## src/rtl/coin_acceptor_pkg.sv

```systemverilog
// rtl/coin_acceptor_pkg.sv - shared coin codes, coin value lookup and FSM states for coin_acceptor
package coin_pkg;

    localparam logic [1:0] COIN_10  = 2'd0;
    localparam logic [1:0] COIN_20  = 2'd1;
    localparam logic [1:0] COIN_100 = 2'd2;
    localparam logic [1:0] COIN_50  = 2'd3;

    typedef enum logic [2:0] {
        IDLE,
        MEASURE,
        CLASSIFY,
        REPORT,
        JAM
    } state_t;

    function automatic logic [6:0] coin_value(input logic [1:0] code);
        case (code)
            COIN_10: return 7'd10;
            COIN_20: return 7'd20;
            COIN_50: return 7'd50;
            default: return 7'd100;
        endcase
    endfunction

endpackage

```

## src/rtl/coin_acceptor_if.sv

```systemverilog
// rtl/coin_acceptor_if.sv - coin interface between acceptor (master) and vending controller (slave); credit exists only with COIN_ACCEPTOR_TALLY_EN
interface coin_acceptor_if;

    logic       accept_en;
    logic [1:0] coin;
    logic       drop_coin;
    logic       finish_coin;
    logic       reject;
    logic       jam;
    logic       busy;
`ifdef COIN_ACCEPTOR_TALLY_EN
    logic [10:0] credit;

    modport master (input accept_en,
                    output coin, drop_coin, finish_coin, reject, jam, busy, credit);
    modport slave  (output accept_en,
                    input coin, drop_coin, finish_coin, reject, jam, busy, credit);
`else
    modport master (input accept_en,
                    output coin, drop_coin, finish_coin, reject, jam, busy);
    modport slave  (output accept_en,
                    input coin, drop_coin, finish_coin, reject, jam, busy);
`endif

endinterface

```

## src/rtl/coin_acceptor_debouncer.sv

```systemverilog
// rtl/coin_acceptor_debouncer.sv - 2-flop synchroniser plus DEB_CYCLES stability filter with rise pulse
module input_debouncer #(
    parameter int DEB_CYCLES = 4
) (
    input  logic clk,
    input  logic reset,
    input  logic raw,
    output logic level,
    output logic rise
);

    localparam int DW = (DEB_CYCLES > 1) ? $clog2(DEB_CYCLES) : 1;

    logic          sync1;
    logic          sync2;
    logic [DW-1:0] cnt;

    // Both edges see the same delay, so a debounced pulse is as wide as the raw one.
    always_ff @(posedge clk) begin
        if (reset) begin
            sync1 <= 1'b0;
            sync2 <= 1'b0;
            cnt   <= '0;
            level <= 1'b0;
            rise  <= 1'b0;
        end else begin
            sync1 <= raw;
            sync2 <= sync1;
            rise  <= 1'b0;
            if (sync2 == level) begin
                cnt <= '0;
            end else if (cnt == DW'(DEB_CYCLES - 1)) begin
                level <= sync2;
                rise  <= sync2;
                cnt   <= '0;
            end else begin
                cnt <= cnt + 1'b1;
            end
        end
    end

endmodule

```

## src/rtl/coin_acceptor.sv

```systemverilog
// rtl/coin_acceptor.sv - coin slot front-end: width measurement, classification, jam and session control
// Optional running credit output enabled by COIN_ACCEPTOR_TALLY_EN.
module coin_acceptor
    import coin_pkg::*;
#(
    parameter int DEB_CYCLES   = 4,
    parameter int MIN_WIDTH    = 8,
    parameter int T10_MAX      = 20,
    parameter int T20_MAX      = 40,
    parameter int T50_MAX      = 60,
    parameter int T100_MAX     = 80,
    parameter int CNT_W        = 8,
    parameter int IDLE_TIMEOUT = 1000,
    parameter int TO_W         = 16
) (
    input  logic             clk,
    input  logic             reset,
    input  logic             sense,
    input  logic             done_btn,
    coin_acceptor_if.master  bus
);

    localparam logic [CNT_W-1:0] CNT_MAX = '1;

    logic sense_lvl, sense_rise;
    logic done_lvl_unused, done_rise;

    input_debouncer #(.DEB_CYCLES(DEB_CYCLES)) u_sense_deb (
        .clk(clk), .reset(reset), .raw(sense), .level(sense_lvl), .rise(sense_rise)
    );

    input_debouncer #(.DEB_CYCLES(DEB_CYCLES)) u_done_deb (
        .clk(clk), .reset(reset), .raw(done_btn), .level(done_lvl_unused), .rise(done_rise)
    );

    state_t           state;
    logic [CNT_W-1:0] width;
    logic [TO_W-1:0]  to_cnt;
    logic             accept_q;
    logic             session_open;
    logic             coin_seen;
    logic             done_pend;

    logic accept_rise, to_hit, finish_req;
    assign accept_rise = bus.accept_en & ~accept_q;
    assign to_hit      = coin_seen && (to_cnt == TO_W'(IDLE_TIMEOUT - 1));
    assign finish_req  = session_open && bus.accept_en && (done_rise || done_pend || to_hit);

`ifdef COIN_ACCEPTOR_TALLY_EN
    logic [11:0] credit_sum;
    assign credit_sum = {1'b0, bus.credit} + 12'(coin_value(bus.coin));
`endif

    always_ff @(posedge clk) begin
        if (reset) begin
            state           <= IDLE;
            width           <= '0;
            to_cnt          <= '0;
            accept_q        <= 1'b0;
            session_open    <= 1'b0;
            coin_seen       <= 1'b0;
            done_pend       <= 1'b0;
            bus.coin        <= COIN_10;
            bus.drop_coin   <= 1'b0;
            bus.finish_coin <= 1'b0;
            bus.reject      <= 1'b0;
            bus.jam         <= 1'b0;
            bus.busy        <= 1'b0;
`ifdef COIN_ACCEPTOR_TALLY_EN
            bus.credit      <= '0;
`endif
        end else begin
            accept_q        <= bus.accept_en;
            bus.drop_coin   <= 1'b0;
            bus.finish_coin <= 1'b0;
            bus.reject      <= 1'b0;

            if (!bus.accept_en)
                done_pend <= 1'b0;
            else if (done_rise && state != IDLE && session_open)
                done_pend <= 1'b1;

            case (state)
                IDLE: begin
                    if (finish_req) begin
                        bus.finish_coin <= 1'b1;
                        session_open    <= 1'b0;
                        done_pend       <= 1'b0;
                    end else if (session_open && coin_seen && !to_hit) begin
                        to_cnt <= to_cnt + 1'b1;
                    end
                    // The rise cycle itself is the first high cycle of the coin.
                    if (sense_rise) begin
                        width    <= CNT_W'(1);
                        state    <= MEASURE;
                        bus.busy <= 1'b1;
                    end
                end
                MEASURE: begin
                    if (!sense_lvl) begin
                        state <= CLASSIFY;
                    end else if (width == CNT_MAX) begin
                        state      <= JAM;
                        bus.jam    <= 1'b1;
                        bus.reject <= 1'b1;
                    end else begin
                        width <= width + 1'b1;
                    end
                end
                CLASSIFY: begin
                    if (width < CNT_W'(MIN_WIDTH) || width > CNT_W'(T100_MAX) || !bus.accept_en) begin
                        bus.reject <= 1'b1;
                        bus.busy   <= 1'b0;
                        state      <= IDLE;
                    end else begin
                        if (width <= CNT_W'(T10_MAX))      bus.coin <= COIN_10;
                        else if (width <= CNT_W'(T20_MAX)) bus.coin <= COIN_20;
                        else if (width <= CNT_W'(T50_MAX)) bus.coin <= COIN_50;
                        else                               bus.coin <= COIN_100;
                        state <= REPORT;
                    end
                end
                REPORT: begin
                    bus.drop_coin <= 1'b1;
                    coin_seen     <= 1'b1;
                    to_cnt        <= '0;
                    bus.busy      <= 1'b0;
                    state         <= IDLE;
`ifdef COIN_ACCEPTOR_TALLY_EN
                    bus.credit    <= credit_sum[11] ? 11'h7FF : credit_sum[10:0];
`endif
                end
                JAM: begin
                    if (!sense_lvl) begin
                        bus.jam  <= 1'b0;
                        bus.busy <= 1'b0;
                        state    <= IDLE;
                    end
                end
                default: state <= IDLE;
            endcase

            if (accept_rise) begin
                session_open <= 1'b1;
                to_cnt       <= '0;
                coin_seen    <= 1'b0;
`ifdef COIN_ACCEPTOR_TALLY_EN
                bus.credit   <= '0;
`endif
            end
        end
    end

endmodule
```

## src/flat_wrapper.sv

```systemverilog
// flat-port wrapper written by rule: the top's interface ports become plain ports
module coin_acceptor_flat import coin_pkg::*;
#(
    parameter int DEB_CYCLES   = 4,
    parameter int MIN_WIDTH    = 8,
    parameter int T10_MAX      = 20,
    parameter int T20_MAX      = 40,
    parameter int T50_MAX      = 60,
    parameter int T100_MAX     = 80,
    parameter int CNT_W        = 8,
    parameter int IDLE_TIMEOUT = 1000,
    parameter int TO_W         = 16
)
  (clk, reset, sense, done_btn, bus_accept_en, bus_coin, bus_drop_coin, bus_finish_coin, bus_reject, bus_jam, bus_busy);
  coin_acceptor_if bus_i ();
  input  logic clk;
  input  logic reset;
  input  logic sense;
  input  logic done_btn;
  input wire logic [$bits(bus_i.accept_en)-1:0] bus_accept_en;
  output wire logic [$bits(bus_i.coin)-1:0] bus_coin;
  output wire logic [$bits(bus_i.drop_coin)-1:0] bus_drop_coin;
  output wire logic [$bits(bus_i.finish_coin)-1:0] bus_finish_coin;
  output wire logic [$bits(bus_i.reject)-1:0] bus_reject;
  output wire logic [$bits(bus_i.jam)-1:0] bus_jam;
  output wire logic [$bits(bus_i.busy)-1:0] bus_busy;
  assign bus_i.accept_en = bus_accept_en;
  assign bus_coin = bus_i.coin;
  assign bus_drop_coin = bus_i.drop_coin;
  assign bus_finish_coin = bus_i.finish_coin;
  assign bus_reject = bus_i.reject;
  assign bus_jam = bus_i.jam;
  assign bus_busy = bus_i.busy;
  coin_acceptor #(.DEB_CYCLES(DEB_CYCLES), .MIN_WIDTH(MIN_WIDTH), .T10_MAX(T10_MAX), .T20_MAX(T20_MAX), .T50_MAX(T50_MAX), .T100_MAX(T100_MAX), .CNT_W(CNT_W), .IDLE_TIMEOUT(IDLE_TIMEOUT), .TO_W(TO_W)) u_core (.clk(clk), .reset(reset), .sense(sense), .done_btn(done_btn), .bus(bus_i));
endmodule
```

## config.mk

```make
export PLATFORM = asap7
export DESIGN_NAME = coin_acceptor_flat
export DESIGN_NICKNAME = d
export VERILOG_FILES = /design/src/rtl/coin_acceptor_pkg.sv /design/src/rtl/coin_acceptor_if.sv /design/src/rtl/coin_acceptor_debouncer.sv /design/src/rtl/coin_acceptor.sv /design/src/flat_wrapper.sv
export SDC_FILE = /design/constraint.sdc
export NUM_CORES = 1
export LEC_CHECK = 0
export BUFFER_PORTS_ARGS = -buffer_cell BUFx2_ASAP7_75t_R
export CAP_MARGIN = 20
export CELL_PAD_IN_SITES_DETAIL_PLACEMENT = 0
export CELL_PAD_IN_SITES_GLOBAL_PLACEMENT = 2
export CORE_ASPECT_RATIO = 1.2
export CORE_MARGIN = 1.5
export CORE_UTILIZATION = 41
export CORNER = TC
export DETAILED_ROUTE_END_ITERATION = 10
export GPL_TIMING_DRIVEN = 0
export PLACE_DENSITY = 0.85
export SLEW_MARGIN = 20
export SYNTH_ARGS = -nofsm -noshare
export SYNTH_HDL_FRONTEND = slang
export SYNTH_SLANG_ARGS = --single-unit
```

## constraint.sdc

```tcl
# times in ps, capacitances in fF
create_clock -name clk -period 350 [get_ports clk]
set_input_delay 35 -clock clk [delete_from_list [all_inputs] [get_ports clk]]
set_output_delay 35 -clock clk [all_outputs]
set_load 3 [all_outputs]
```

# --- After elaboration in Yosys (flattened, before gate mapping) ---
# Index checks and enable logic that the tools add are counted.
classes:
  add_sub_neg: 4
  div: 0
  n_shift: 0
  bitwise: 8
  n_mux: 36
  n_reduce_logical: 36
  n_eq_ne: 19
  n_lt_le_gt_ge: 5
  multipliers: 0
ops:
  columns: ["op", "count"]
  rows:
  - ["$mux 16", 2]
  - ["$pmux 16 s2", 1]
  - ["$mux 8", 3]
  - ["$mux 1", 18]
  - ["$add 16x1->16 const B", 1]
  - ["$eq 16x10->1 const B", 1]
  - ["$le 8x6->1 const B", 2]
  - ["$pmux 8 s2", 1]
  - ["$mux 3", 4]
  - ["$pmux 3 s4", 1]
  - ["$reduce_and 4->1", 3]
  - ["$reduce_or 3->1", 4]
  - ["$ne 2x2->1 const B", 5]
  - ["$reduce_bool 2->1", 5]
  - ["$add 8x1->8 const B", 1]
  - ["$eq 8x8->1 const B", 1]
  - ["$gt 8x7->1 const B", 1]
  - ["$le 8x5->1 const B", 1]
  - ["$lt 8x4->1 const B", 1]
  - ["$reduce_and 2->1", 4]
  - ["$logic_and 1x1->1", 7]
  - ["$not 1->1", 7]
  - ["$eq 3x2->1 const B", 2]
  - ["$mux 2", 3]
  - ["other kinds (17)", 29]
word_totals:
  reg_bits: 50
  latchBits: 0
  in_bits: 5
  memories: 0
  mem_bits_rw: 0
  output_inout_bits: 7
  rom_bits: 0
  elab_cells: 131

# --- Depth between registers and ports, before layout ---
# Gate-level depths: netlist of the first run.
depth:
  word_depth: 7
  ltp_mapped: 7
  depth_no_buf: 5

# --- Hierarchy ---
# Synthesis of the first run repeated with hierarchy kept, for this count alone.
unflattened:
  hier_cells: 260
  area_unflattened_um2: 34.219
by_module_without_submodules:
  columns: ["module", "seq_area_each_um2", "cells_each", "n_inst", "area_each_um2"]
  rows:
  - ["coin_acceptor", 11.081, 220, 1, 27.950]
  - ["input_debouncer", 1.750, 20, 2, 3.135]

# --- Least setup slack after synthesis of the first run ---
# OpenSTA, ideal clock, no wires.
synth_path:
  kind: "register to register"
  start: "reg u_core.to_cnt[1]"
  end: "reg u_core.to_cnt[8]"
  path_buffers: 1
  t_arrival_ps: 252.5
  synth_period_minus_slack_ps: 273.8
  setup_time_ps: 21.3
  path_stages_with_launch: 7
  required_ps: 328.7
  slack_ps: 76.2
  cell_sequence: "DFFHQNx1 OR4x1 OR5x1 OA211x2 BUFx6f AO211x2 OAI22x1"
synth_between:
  elab_chain_len: 6
  word_cells_on_any_way: 13
  cone_classes: "add/sub: 1; eq/ne: 3; mux: 3; reduce/logical: 6"
synth_lines:
  columns: ["item", "line", "rtl"]
  rows:
  - ["start, declared", "coin_acceptor.sv:38", "logic [TO_W-1:0] to_cnt;"]
  - ["start signal, assigned", "coin_acceptor.sv:90", "to_cnt <= to_cnt + 1'b1;"]
  - ["branches (longest 6 deep; another with $add 16x1->16)", null, null]
# Parallel ways; which one is timed is not known. The select of a mux whose other input is x is not followed.
# A chain may end at the register's enable or synchronous reset.

# --- Final worst setup path of the first run ---
layout_path:
  start: "reg u_core.to_cnt[12]"
  end: "reg u_core.to_cnt[0]"
layout_between:
  elab_chain_len: 6
  word_cells_on_any_way: 9
  cone_classes: "eq/ne: 3; reduce/logical: 6"
layout_lines:
  columns: ["item", "line", "rtl"]
  rows:
  - ["$eq 16x10->1 *", "coin_acceptor.sv:46", "assign to_hit = coin_seen && (to_cnt == TO_W'(IDLE_TIMEOUT - 1));"]
  - ["$logic_and 1x1->1 *", "coin_acceptor.sv:46", null]
  - ["$logic_or 1x1->1 / $logic_not 1->1 (equally long branches)", "coin_acceptor.sv:47, coin_acceptor.sv:89", null]
  - ["$logic_and 1x1->1, on equally long branches", "coin_acceptor.sv:47, coin_acceptor.sv:89", null]
  - ["$ne 2x2->1 (no source line) / $ne 2x1->1 (equally long branches)", null, null]
  - ["$reduce_and 3->1 (no source line) *", null, null]
# Mark *: on every way between the ends. The rest lies on a longest branch, timed or not.

==> key figures, run 1 <==
Run status
  • Status: completed

Yosys
  • Syn_nets: 318
  • Async set or reset register ratio after synthesis: 0%
  • Post-synthesis compound-gate area fraction: 20.07%
  • Sequential element share of the synthesized area: 36.56%
  • Post-synthesis xor/xnor area fraction: 3.218%
  • Mapped Cells: 313
  • Syn avg cell area: 0.1274 um^2
  • Mapped cell area: 39.88 um^2
  • Largest family of logic cells by synthesized area: simple AND/OR/NAND/NOR gates
  • #FFs+latches synth: 50
  • Ys flop type: DFFHQNx1
  • Simple-gate share of the synthesized area: 32.25%
  • Synth unique cells: 37
  • Warnings, synthesis: 1
  • Adder-cell share of the synthesized area: 0%

Timing
  • PnR worst setup slack: 39.51 ps
  • Final setup viols: 0
  • Final Skew: 9.070 ps
  • Hold Fails Final Rpt: 0
  • Slew Viols, Final: 0
  • Setup TNS: 0 ps
  • Slew @ Worst Pin: 133.3 ps
  • Worst rel slew slack: 58.33%
  • Fin crit period: 310.5 ps
  • RSZ-0062 raised after global routing: no
  • Final Cycle Share: 88.71%
  • Fmax: 3221 MHz

Worst hold path
  • Worst hold endpoint: u_core.accept_q
  • Worst hold path startpoint: bus_accept_en
  • Hold/Removal Path Class: primary input to flip-flop
  • Hold depth: 2

Global routing
  • Vias in the first global route: 2,509
  • GR peak layer: M3
  • GR Layer Usage M4: 1.505%
  • M3 layer usage reported by global route: 11.55%
  • Largest net degree at the start of global routing: 19
  • Aggregate global routing overflow: 0
  • GRT Overall Usage: 5.279%
  • First-pass GRT wire length: 1173 um
  • M2 GRT Util: 10.94%

Die
  • Placement Rows: 39
  • Chip height: 13.80 um
  • Core area: 94.39 um^2
  • I/O pin total: 12
  • Die Span X: 12.00 um
  • Starting Density: 42.25%
  • Die area: 165.7 um^2

Worst setup path
  • Worst setup path startpoint: u_core.to_cnt[12]
  • R2R depth: 5
  • CP max FO: 10
  • CP cell instances: AND4x2 -> AND3x4 -> AOI211x1 -> XNOR2x2 -> AND2x2
  • WS Path Type: flip-flop to flip-flop
  • Flop-to-flop setup slack: 40 ps
  • Setup crit end kind: flip-flop
  • Reg-to-Reg Start: u_core.to_cnt[12]
  • CP arrival: 360 ps
  • Worst Path Required: 399 ps
  • Slowest stage delay, CP: 79 ps
  • Crit path launch type: flip-flop
  • Worst reg2reg endpoint: u_core.to_cnt[0]
  • Slowest stage cell, crit path: DFFHQNx1

Detailed routing
  • Drt wl/cell: 1.707 um
  • DRT Pass-1 Iters: 4
  • DR vias/cell: 6.479
  • Routed Antenna Nets: 0
  • Routed vias: 2,676
  • # DRC: 0
  • Post-detailed-routing wire length: 705 um
  • DR iter-0 viols: 105

Layout
  • ANT cells: 0
  • Final design utilization: 46.49%
  • Final nets: 339
  • Area grow syn2layout: 10.06%
  • Fill cell count: 516
  • Share of layout cells above drive strength 1: 28.66%

Clocking
  • Clock buffer depth: 2
  • H-Tree Depth: 2
  • Root Driver: BUFx2
  • CTS tree: done
  • Worst-path clk slew: 55 ps
  • CTS Sinks: 50
  • Clk Latency, worst-skew pair: 63 ps
  • Resize count post-CTS: 0
  • Number of CTS-inserted buffers: 5

Placed design
  • Number of port buffers: 9
  • Setup WS pre-CTS: 51.85 ps
  • Gpl congestion: 0.5311
  • DP HPWL: 514.8 um

Power and ir drop
  • Pwr Density: 6104 mW/mm^2
  • Maximum VDD drop: 1.812 mV
  • Lkg Pwr: 0.04070 uW

Job
  • Max-Cap Viols: 0
==> stage by stage <==
stage / instance area [um^2] / std cells / total power (uW) / hold slack (ps)
after CTS: 43.81 / 412 / 269.0 / 0.8651
after floorplan: 39.88 / 313 / 187.1 / 41.05
after detailed placement: 42.81 / 400 / 189.2 / 49.26
final: 43.89 / 413 / 267.9 / 4.532
after global routing: 43.89 / 413 / 274.7 / 0.9631
after global placement: 42.81 / 400 / 189.2 / 49.07
==> cells in the mapped netlist, drive strengths merged, types with 8 or more instances <==
| library cell | n | area (um^2) |
|---|---|---|
| AOI21 | 14 | 1.633 |
| OA21 | 8 | 0.8165 |
| DFFHQN | 50 | 14.58 |
| INV | 39 | 1.706 |
| NOR2 | 19 | 1.662 |
| BUF | 17 | 1.443 |
| AND3 | 22 | 2.056 |
| NAND2 | 17 | 1.487 |
| AO21 | 16 | 1.400 |
| AND4 | 13 | 1.341 |
| AND2 | 22 | 1.925 |
| OR3 | 17 | 1.487 |
==> per-layer routing <==
layer  up-vias  wire length, um
M2        1458              279
M1        1135                -
M4          12               33
M3          71              377
M5           0               14
M6           0                0
M7           -                0
==> cell families after synthesis <==
kind of cell / Yosys count
AO/OA/AOI/OAI: 64
flip-flops: 50
AND/OR/NAND/NOR: 135
buffers and inverters: 56
XOR/XNOR: 8
==> area by class of cell <==
type | instances | area, um^2 | share of cell area, %
Inverter | 39 | 1.706 | 3.887
Multi-Input combinational cell | 207 | 22.15 | 50.47
Timing Repair Buffer | 14 | 1.021 | 2.326
Buffer | 17 | 1.443 | 3.289
Clock buffer | 5 | 0.3645 | 0.8306
Tap cell | 78 | 2.274 | 5.183
Clock inverter | 3 | 0.3499 | 0.7973
Sequential cell | 50 | 14.58 | 33.22
==> worst max-delay path: cells and delay by family (launching register included) <==
kind             cells  cell delay [ps]
AO/OA/AOI/OAI        1               64
AND/OR/NAND/NOR      3              102
XOR/XNOR             1               48
flip-flops           1               79
==> placed cells by master (no fill, tap or decap), drive strengths merged <==
master	count
OA22	1
OAI22	1
AOI211	6
AO211	2
OR4	7
AO21	16
OR3	17
OAI21	1
NOR2	19
OR2	3
OA221	1
AOI21	14
AO31	1
OR5	4
XOR2	4
AOI221	1
INV	42
NAND3	2
AND5	7
OA211	7
AND4	13
AO221	2
NAND2	17
OA21	8
NOR3	2
BUF	36
OA31	1
DFFHQN	50
AO32	2
AND2	22
XNOR2	4
AND3	22
==> flip-flops by register name (all words and copies together), names as in the netlist, 2 cells and up <==
signal and flops:
u_core.u_done_deb.cnt 2, u_core.state 3, u_core.width 8, u_core.u_sense_deb.cnt 2, u_core.to_cnt 16, u_core.bus.coin 2
==> repair_timing <==
action	4_1_cts	5_1_grt
hold buffers	4	1
endpoints found under the setup margin	0	0
setup buffers	0	0
endpoints found under the hold margin	2	1
==> worst max path at each step <==
stage | end | slack [ps] | depth (start not counted)
2_1_floorplan | u_core.to_cnt[8] | 76 | 6
3_3_place_gp | u_core.to_cnt[0] | 51 | 5
3_5_place_dp | u_core.to_cnt[0] | 52 | 5
4_1_cts | u_core.to_cnt[0] | 42 | 5
5_1_grt | u_core.to_cnt[0] | 33 | 5
6_report | u_core.to_cnt[0] | 40 | 5
==> report_power, final <==
part | switching, uW | internal [uW] | total (uW)
combinational | 6.94 | 5.21 | 12.2
sequential | 1.48 | 169 | 170
clock | 64.0 | 21.6 | 85.6
total | 72.4 | 195 | 268
(Power assumes the default switching activity.)
==> run 2, diff against run 1 <==
--- a/config.mk
+++ b/config.mk
@@ -8,10 +8,10 @@
 export BUFFER_PORTS_ARGS = -buffer_cell BUFx2_ASAP7_75t_R
 export CAP_MARGIN = 20
 export CELL_PAD_IN_SITES_DETAIL_PLACEMENT = 0
-export CELL_PAD_IN_SITES_GLOBAL_PLACEMENT = 2
+export CELL_PAD_IN_SITES_GLOBAL_PLACEMENT = 1
 export CORE_ASPECT_RATIO = 1.2
 export CORE_MARGIN = 1.5
-export CORE_UTILIZATION = 41
+export CORE_UTILIZATION = 49
 export CORNER = TC
 export DETAILED_ROUTE_END_ITERATION = 10
 export GPL_TIMING_DRIVEN = 0
==> key figures, run 2 (synthesis gave the netlist of run 1 again) <==
Run status
  • Status: completed

Clocking
  • Clock buffer depth: 2 (unchanged)
  • CTS tree: done
  • CTS Sinks: 50 (unchanged)
  • Number of CTS-inserted buffers: 5 (unchanged)
  • Resize count post-CTS: 0 (unchanged)
  • Worst-path clk slew: 54 ps (about the same)
  • Root Driver: BUFx2
  • # Post-CTS Setup Buffers: 0 (unchanged)
  • Post-CTS Hold Fix Bufs: 4 (unchanged)
  • H-Tree Depth: 2 (unchanged)
  • Clk Latency, worst-skew pair: 62 ps (about the same)

Timing
  • Final setup viols: 0 (unchanged)
  • Worst rel slew slack: 59.60% (+1.3 points)
  • RSZ-0062 raised after global routing: no
  • PnR worst setup slack: 44.13 ps (+4.621 ps)
  • Slew @ Worst Pin: 129.3 ps (-4.053 ps)
  • Slew Viols, Final: 0 (unchanged)
  • Setup TNS: 0 ps (unchanged)
  • Fmax: 3269 MHz (+1.5%)
  • Fin crit period: 305.9 ps (-4.621 ps)
  • Hold Fails Final Rpt: 0 (unchanged)
  • Final Cycle Share: 87.39% (-1.3 points)
  • Final Skew: 7.917 ps (-1.152 ps)
  • Worst hold slack: 3.972 ps (-0.5595 ps)

Worst hold path
  • Hold/Removal Path Class: primary input to flip-flop
  • Hold depth: 2 (unchanged)
  • Worst hold path startpoint: bus_accept_en
  • Worst hold endpoint: u_core.accept_q

Detailed routing
  • M2 Wirelength: 252 um (-9.7%)
  • Post-detailed-routing wire length: 678 um (-3.8%)
  • Routed length on M4: 36 um (+9.1%)
  • DRT Pass-1 Iters: 3 (-1)
  • Routed Antenna Nets: 0 (unchanged)
  • Routed vias: 2,779 (+3.8%)
  • M3 WL: 374 um (-0.80%)
  • Drt wl/cell: 1.666 um (-2.4%)
  • DR vias/cell: 6.828 (+5.4%)
  • # DRC: 0 (unchanged)
  • DR iter-0 viols: 110 (+4.8%)

Layout
  • Final nets: 339 (unchanged)
  • Commonest non-fill, non-tap cells in the layout: DFFHQNx1 (50), INVx1 (39), BUFx2 (30), AND2x2 (22), AND3x1 (20)
  • Most common cell after layout, fill and taps aside: DFFHQNx1
  • Area grow syn2layout: 10.17% (about the same)
  • Max reg flops: 16 (unchanged)
  • Share of layout cells above drive strength 1: 28.66% (unchanged)
  • ANT cells: 0 (unchanged)
  • Top Registers: u_core.to_cnt (16), u_core.width (8), u_core.state (3)
  • Top reg by flops: u_core.to_cnt

Global routing
  • First-pass GRT wire length: 1133 um (-3.4%)
  • Aggregate global routing overflow: 0 (unchanged)
  • Vias in the first global route: 2,617 (+4.3%)
  • GRT Overall Usage: 5.911% (+0.63 points)
  • Largest net degree at the start of global routing: 19 (unchanged)

Worst setup path
  • Slowest stage cell, crit path: DFFHQNx1
  • Crit path launch type: flip-flop
  • R2R depth: 5 (unchanged)
  • Flop-to-flop setup slack: 44 ps (+5 ps)
  • Worst Path Required: 400 ps (about the same)
  • Reg-to-Reg Start: u_core.to_cnt[12]
  • Setup crit end kind: flip-flop
  • WS Path Type: flip-flop to flip-flop
  • CP arrival: 356 ps (-4 ps)
  • Worst reg2reg endpoint: u_core.to_cnt[0]
  • Slowest stage delay, CP: 79 ps (about the same)
  • CP max FO: 10 (unchanged)
  • CP cell instances: AND4x2 -> AND3x4 -> AOI211x1 -> XNOR2x2 -> AND2x2
  • CP delay by family, top: simple AND/OR/NAND/NOR gates
  • Bufs and invs on worst path: 0 (unchanged)

Placed design
  • Gpl congestion: 0.5481 (+3.2%)
  • Setup WS pre-CTS: 52.45 ps (+0.5952 ps)
  • DP HPWL: 492.5 um (-4.3%)
  • Number of port buffers: 9 (unchanged)

Die
  • Core area: 79.78 um^2 (-15%)
  • Die Span X: 11.24 um (-6.4%)
  • Die area: 144.7 um^2 (-13%)
  • Chip height: 12.88 um (-6.7%)
  • I/O pin total: 12 (unchanged)
  • Placement Rows: 36 (-7.7%)
  • Starting Density: 49.98% (+7.7 points)

Power and ir drop
  • Pwr Density: 6106 mW/mm^2 (about the same)
  • Maximum VDD drop: 1.644 mV (-9.3%)
  • Lkg Pwr: 0.04070 uW (about the same)

Job
  • Max-Cap Viols: 0 (unchanged)
## run 2: cell types whose count changed in the layout (fill, tap and decap cells not counted)
cell | previous run | this run
INVx6 | 0 | 1
INVx8 | 1 | 0
CKINVDCx6p67 | 0 | 1
INVx5 | 2 | 1
## run 2: worst max path at each step
stage	startpoint	depth (start not counted)	slack (ps)	end
after global routing	u_core.to_cnt[12]	5	34	u_core.to_cnt[0]
after floorplan	u_core.to_cnt[1]	6	76	u_core.to_cnt[8]
after CTS	u_core.to_cnt[12]	5	45	u_core.to_cnt[0]
after detailed placement	u_core.to_cnt[4]	5	52	u_core.to_cnt[11]
final	u_core.to_cnt[12]	5	44	u_core.to_cnt[0]
after global placement	u_core.to_cnt[3]	5	52	u_core.to_cnt[0]
## run 2: power breakdown
| group | switching [uW] | internal, uW | total, uW |
|---|---|---|---|
| sequential | 1.48 | 169 | 170 |
| combinational | 6.97 | 5.21 | 12.2 |
| clock | 64.1 | 21.8 | 86.0 |
| total | 72.6 | 196 | 268 |
## run 2: metal layers
metal / track usage [%] / vias to the layer above / part of all wire (%)
M1: - / 1135 / -
M2: 11.60 / 1539 / 37
M3: 13.67 / 87 / 55
M4: 1.631 / 18 / 5.3
M5: 1.422 / 0 / 2.1
M6: 0 / 0 / 0
M7: 0 / - / 0
## run 2: area by class of cell
| type | instances | area, um^2 |
|---|---|---|
| buffer | 17 | 1.443 |
| clock buffer | 5 | 0.3645 |
| clock inverter | 3 | 0.5686 |
| fill | 419 | 35.85 |
| inverter | 39 | 1.706 |
| multi-input combinational | 207 | 22.15 |
| sequential | 50 | 14.58 |
| tap | 72 | 2.100 |
| timing repair buffer | 14 | 1.021 |
## run 2: worst reg2reg max path, stage by stage, from the launching register on
cell and delay (ps):
DFFHQNx1 79, AND4x2 51, AND3x4 32, AOI211x1 63
XNOR2x2 50, AND2x2 20
## run 2: per-stage QoR
step	instance area (um^2)	utilization, %	power [uW]	instances
floorplan	39.88	-	187.1	313
global route	43.93	55.06	276.2	407
global placement	42.63	53.44	189.1	394
detailed placement	42.63	53.44	189.2	394
finish	43.93	55.06	268.2	407
CTS	43.86	54.97	269.5	406
==> run 3, diff against run 2 <==
--- a/config.mk
+++ b/config.mk
@@ -16,6 +16,7 @@
 export DETAILED_ROUTE_END_ITERATION = 10
 export GPL_TIMING_DRIVEN = 0
 export PLACE_DENSITY = 0.85
+export SETUP_SLACK_MARGIN = 50.0
 export SLEW_MARGIN = 20
 export SYNTH_ARGS = -nofsm -noshare
 export SYNTH_HDL_FRONTEND = slang
==> key figures, run 3 (synthesis gave the netlist of run 1 again) <==
Die
  • Chip height: 12.88 um (unchanged)
  • Die area: 144.7 um^2 (unchanged)
  • Starting Density: 49.98% (unchanged)
  • Placement Rows: 36 (unchanged)
  • I/O pin total: 12 (unchanged)
  • Core area: 79.78 um^2 (unchanged)
  • Die Span X: 11.24 um (unchanged)

Job
  • Max-Cap Viols: 0 (unchanged)

Detailed routing
  • Routed Antenna Nets: 0 (unchanged)
  • DR vias/cell: 6.721 (-1.6%)
  • M3 WL: 377 um (+0.80%)
  • M2 Wirelength: 256 um (+1.6%)
  • Routed length on M4: 30 um (-17%)
  • Drt wl/cell: 1.648 um (-1.1%)
  • DRT Pass-1 Iters: 4 (+1)
  • Routed vias: 2,769 (-0.36%)
  • DR iter-0 viols: 90 (-18%)
  • # DRC: 0 (unchanged)
  • Highest metal used: M5
  • Post-detailed-routing wire length: 679 um (+0.15%)

Layout
  • Finished Layout Cells: 412 (+1.2%)
  • Most common cell after layout, fill and taps aside: DFFHQNx1
  • Commonest non-fill, non-tap cells in the layout: DFFHQNx1 (50), INVx1 (39), BUFx2 (30), AND2x2 (22), AND3x1 (20)
  • Final design utilization: 55.61% (+0.55 points)
  • Area grow syn2layout: 11.26%
  • Top reg by flops: u_core.to_cnt
  • Fill cell count: 427 (+1.9%)
  • Final nets: 344 (+1.5%)
  • Share of layout cells above drive strength 1: 29.71% (+1.0 points)
  • ANT cells: 0 (unchanged)
  • Max reg flops: 16 (unchanged)
  • Top Registers: u_core.to_cnt (16), u_core.width (8), u_core.state (3)

Placed design
  • Placed insts: 394 (unchanged)
  • DP HPWL: 492.5 um (unchanged)
  • Gpl congestion: 0.5481 (unchanged)
  • Number of port buffers: 9 (unchanged)

Clocking
  • Clock buffer depth: 2 (unchanged)
  • Root Driver: BUFx2
  • CTS tree: done
  • Resize count post-CTS: 0 (unchanged)
  • Clk Latency, worst-skew pair: 62 ps (about the same)
  • Worst-path clk slew: 54 ps (about the same)
  • Number of CTS-inserted buffers: 5 (unchanged)
  • CTS Sinks: 50 (unchanged)
  • H-Tree Depth: 2 (unchanged)

Timing
  • Slew @ Worst Pin: 100.4 ps (-28.87 ps)
  • Final Cycle Share: 83.90% (-3.5 points)
  • Final setup viols: 0 (unchanged)
  • Worst rel slew slack: 68.62% (+9.0 points)
  • RSZ-0062 raised after global routing: yes
  • Setup TNS: 0 ps (unchanged)
  • Fin crit period: 293.6 ps (-12.22 ps)
  • Fmax: 3405 MHz (+4.2%)
  • Final Skew: 8.114 ps (+0.1968 ps)
  • Slew Viols, Final: 0 (unchanged)
  • Hold Fails Final Rpt: 0 (unchanged)

Global routing
  • First-pass GRT wire length: 1134 um (about the same)
  • Vias in the first global route: 2,620 (+0.11%)
  • Largest net degree at the start of global routing: 19 (unchanged)
  • Aggregate global routing overflow: 0 (unchanged)
  • GRT Overall Usage: 5.920% (+0.0097 points)

Run status
  • Status: completed

Worst setup path
  • CP max FO: 10 (unchanged)
  • Flop-to-flop setup slack: 56 ps (+12 ps)
  • CP arrival: 343 ps (-12 ps)
  • Setup crit end kind: flip-flop
  • WS Path Type: flip-flop to flip-flop
  • Worst Path Required: 400 ps (about the same)
  • Crit path launch type: flip-flop

Worst hold path
  • Hold/Removal Path Class: primary input to flip-flop

Power and ir drop
  • Lkg Pwr: 0.04172 uW (+2.5%)
  • Maximum VDD drop: 1.642 mV (-0.18%)
  • Final Power: 268.6 uW (+0.13%)
  • Pwr Density: 6054 mW/mm^2 (-0.86%)
run 3: cell count changes in the layout (fill, tap and decap cells not counted), sizes merged:
cell | previous run | this run
BUF | 36 | 41
run 3: timing repair:
| item | in CTS | in global routing |
|---|---|---|
| endpoints found under the setup margin | 4 | 4 |
| hold buffers | 4 | 1 |
| pin swaps | 0 | 1 |
| hold endpoints to repair | 2 | 1 |
| setup buffers | 2 | 3 |
run 3: power breakdown:
part           internal [uW]  switching (uW)  total [uW]
clock network           21.9            64.4        86.3
registers                169            1.49         170
logic                   5.21            7.00        12.2
total                    196            72.9         269
run 3: layout make-up:
class	instances	area [um^2]	share of cell area [%]
multi-input combinational	207	22.15	49.92
sequential	50	14.58	32.86
tap	72	2.100	4.732
inverter	39	1.706	3.845
timing repair buffer	19	1.458	3.286
buffer	17	1.443	3.253
clock inverter	3	0.5686	1.282
clock buffer	5	0.3645	0.8216
run 3: worst max-delay path, cell delays in order, from the launching register on:
cell      delay, ps
DFFHQNx1         77
OR4x1            43
OR5x1            48
OA211x2          41
BUFx6f           27
NAND2x1          15
AND4x1           29
run 3: path summary, 6_finish.rpt:
check | depth (start not counted) | from | endpoint
worst min-delay path | 2 | bus_accept_en | u_core.accept_q
worst max register to register | 6 | u_core.to_cnt[0] | u_core.to_cnt[14]
worst max-delay path | 6 | u_core.to_cnt[0] | u_core.to_cnt[14]
worst min register to register | 1 | u_core.u_done_deb.sync1 | u_core.u_done_deb.sync2
run 3: through the flow:
stage	hold slack (ps)	worst slack (ps)	instance area (um^2)
floorplan	41.05	76.16	39.88
global placement	49.01	52.23	42.63
detailed placement	49.69	52.45	42.63
CTS	1.915	54.45	44.03
global route	0.9686	49.17	44.37
finish	3.642	56.35	44.37
run 3: metal layers:
| metal | global-route usage [%] | vias up |
|---|---|---|
| M1 | - | 1145 |
| M2 | 11.72 | 1534 |
| M3 | 13.60 | 73 |
| M4 | 1.631 | 17 |
| M5 | 1.422 | 0 |
| M6 | 0 | 0 |
| M7 | 0 | - |
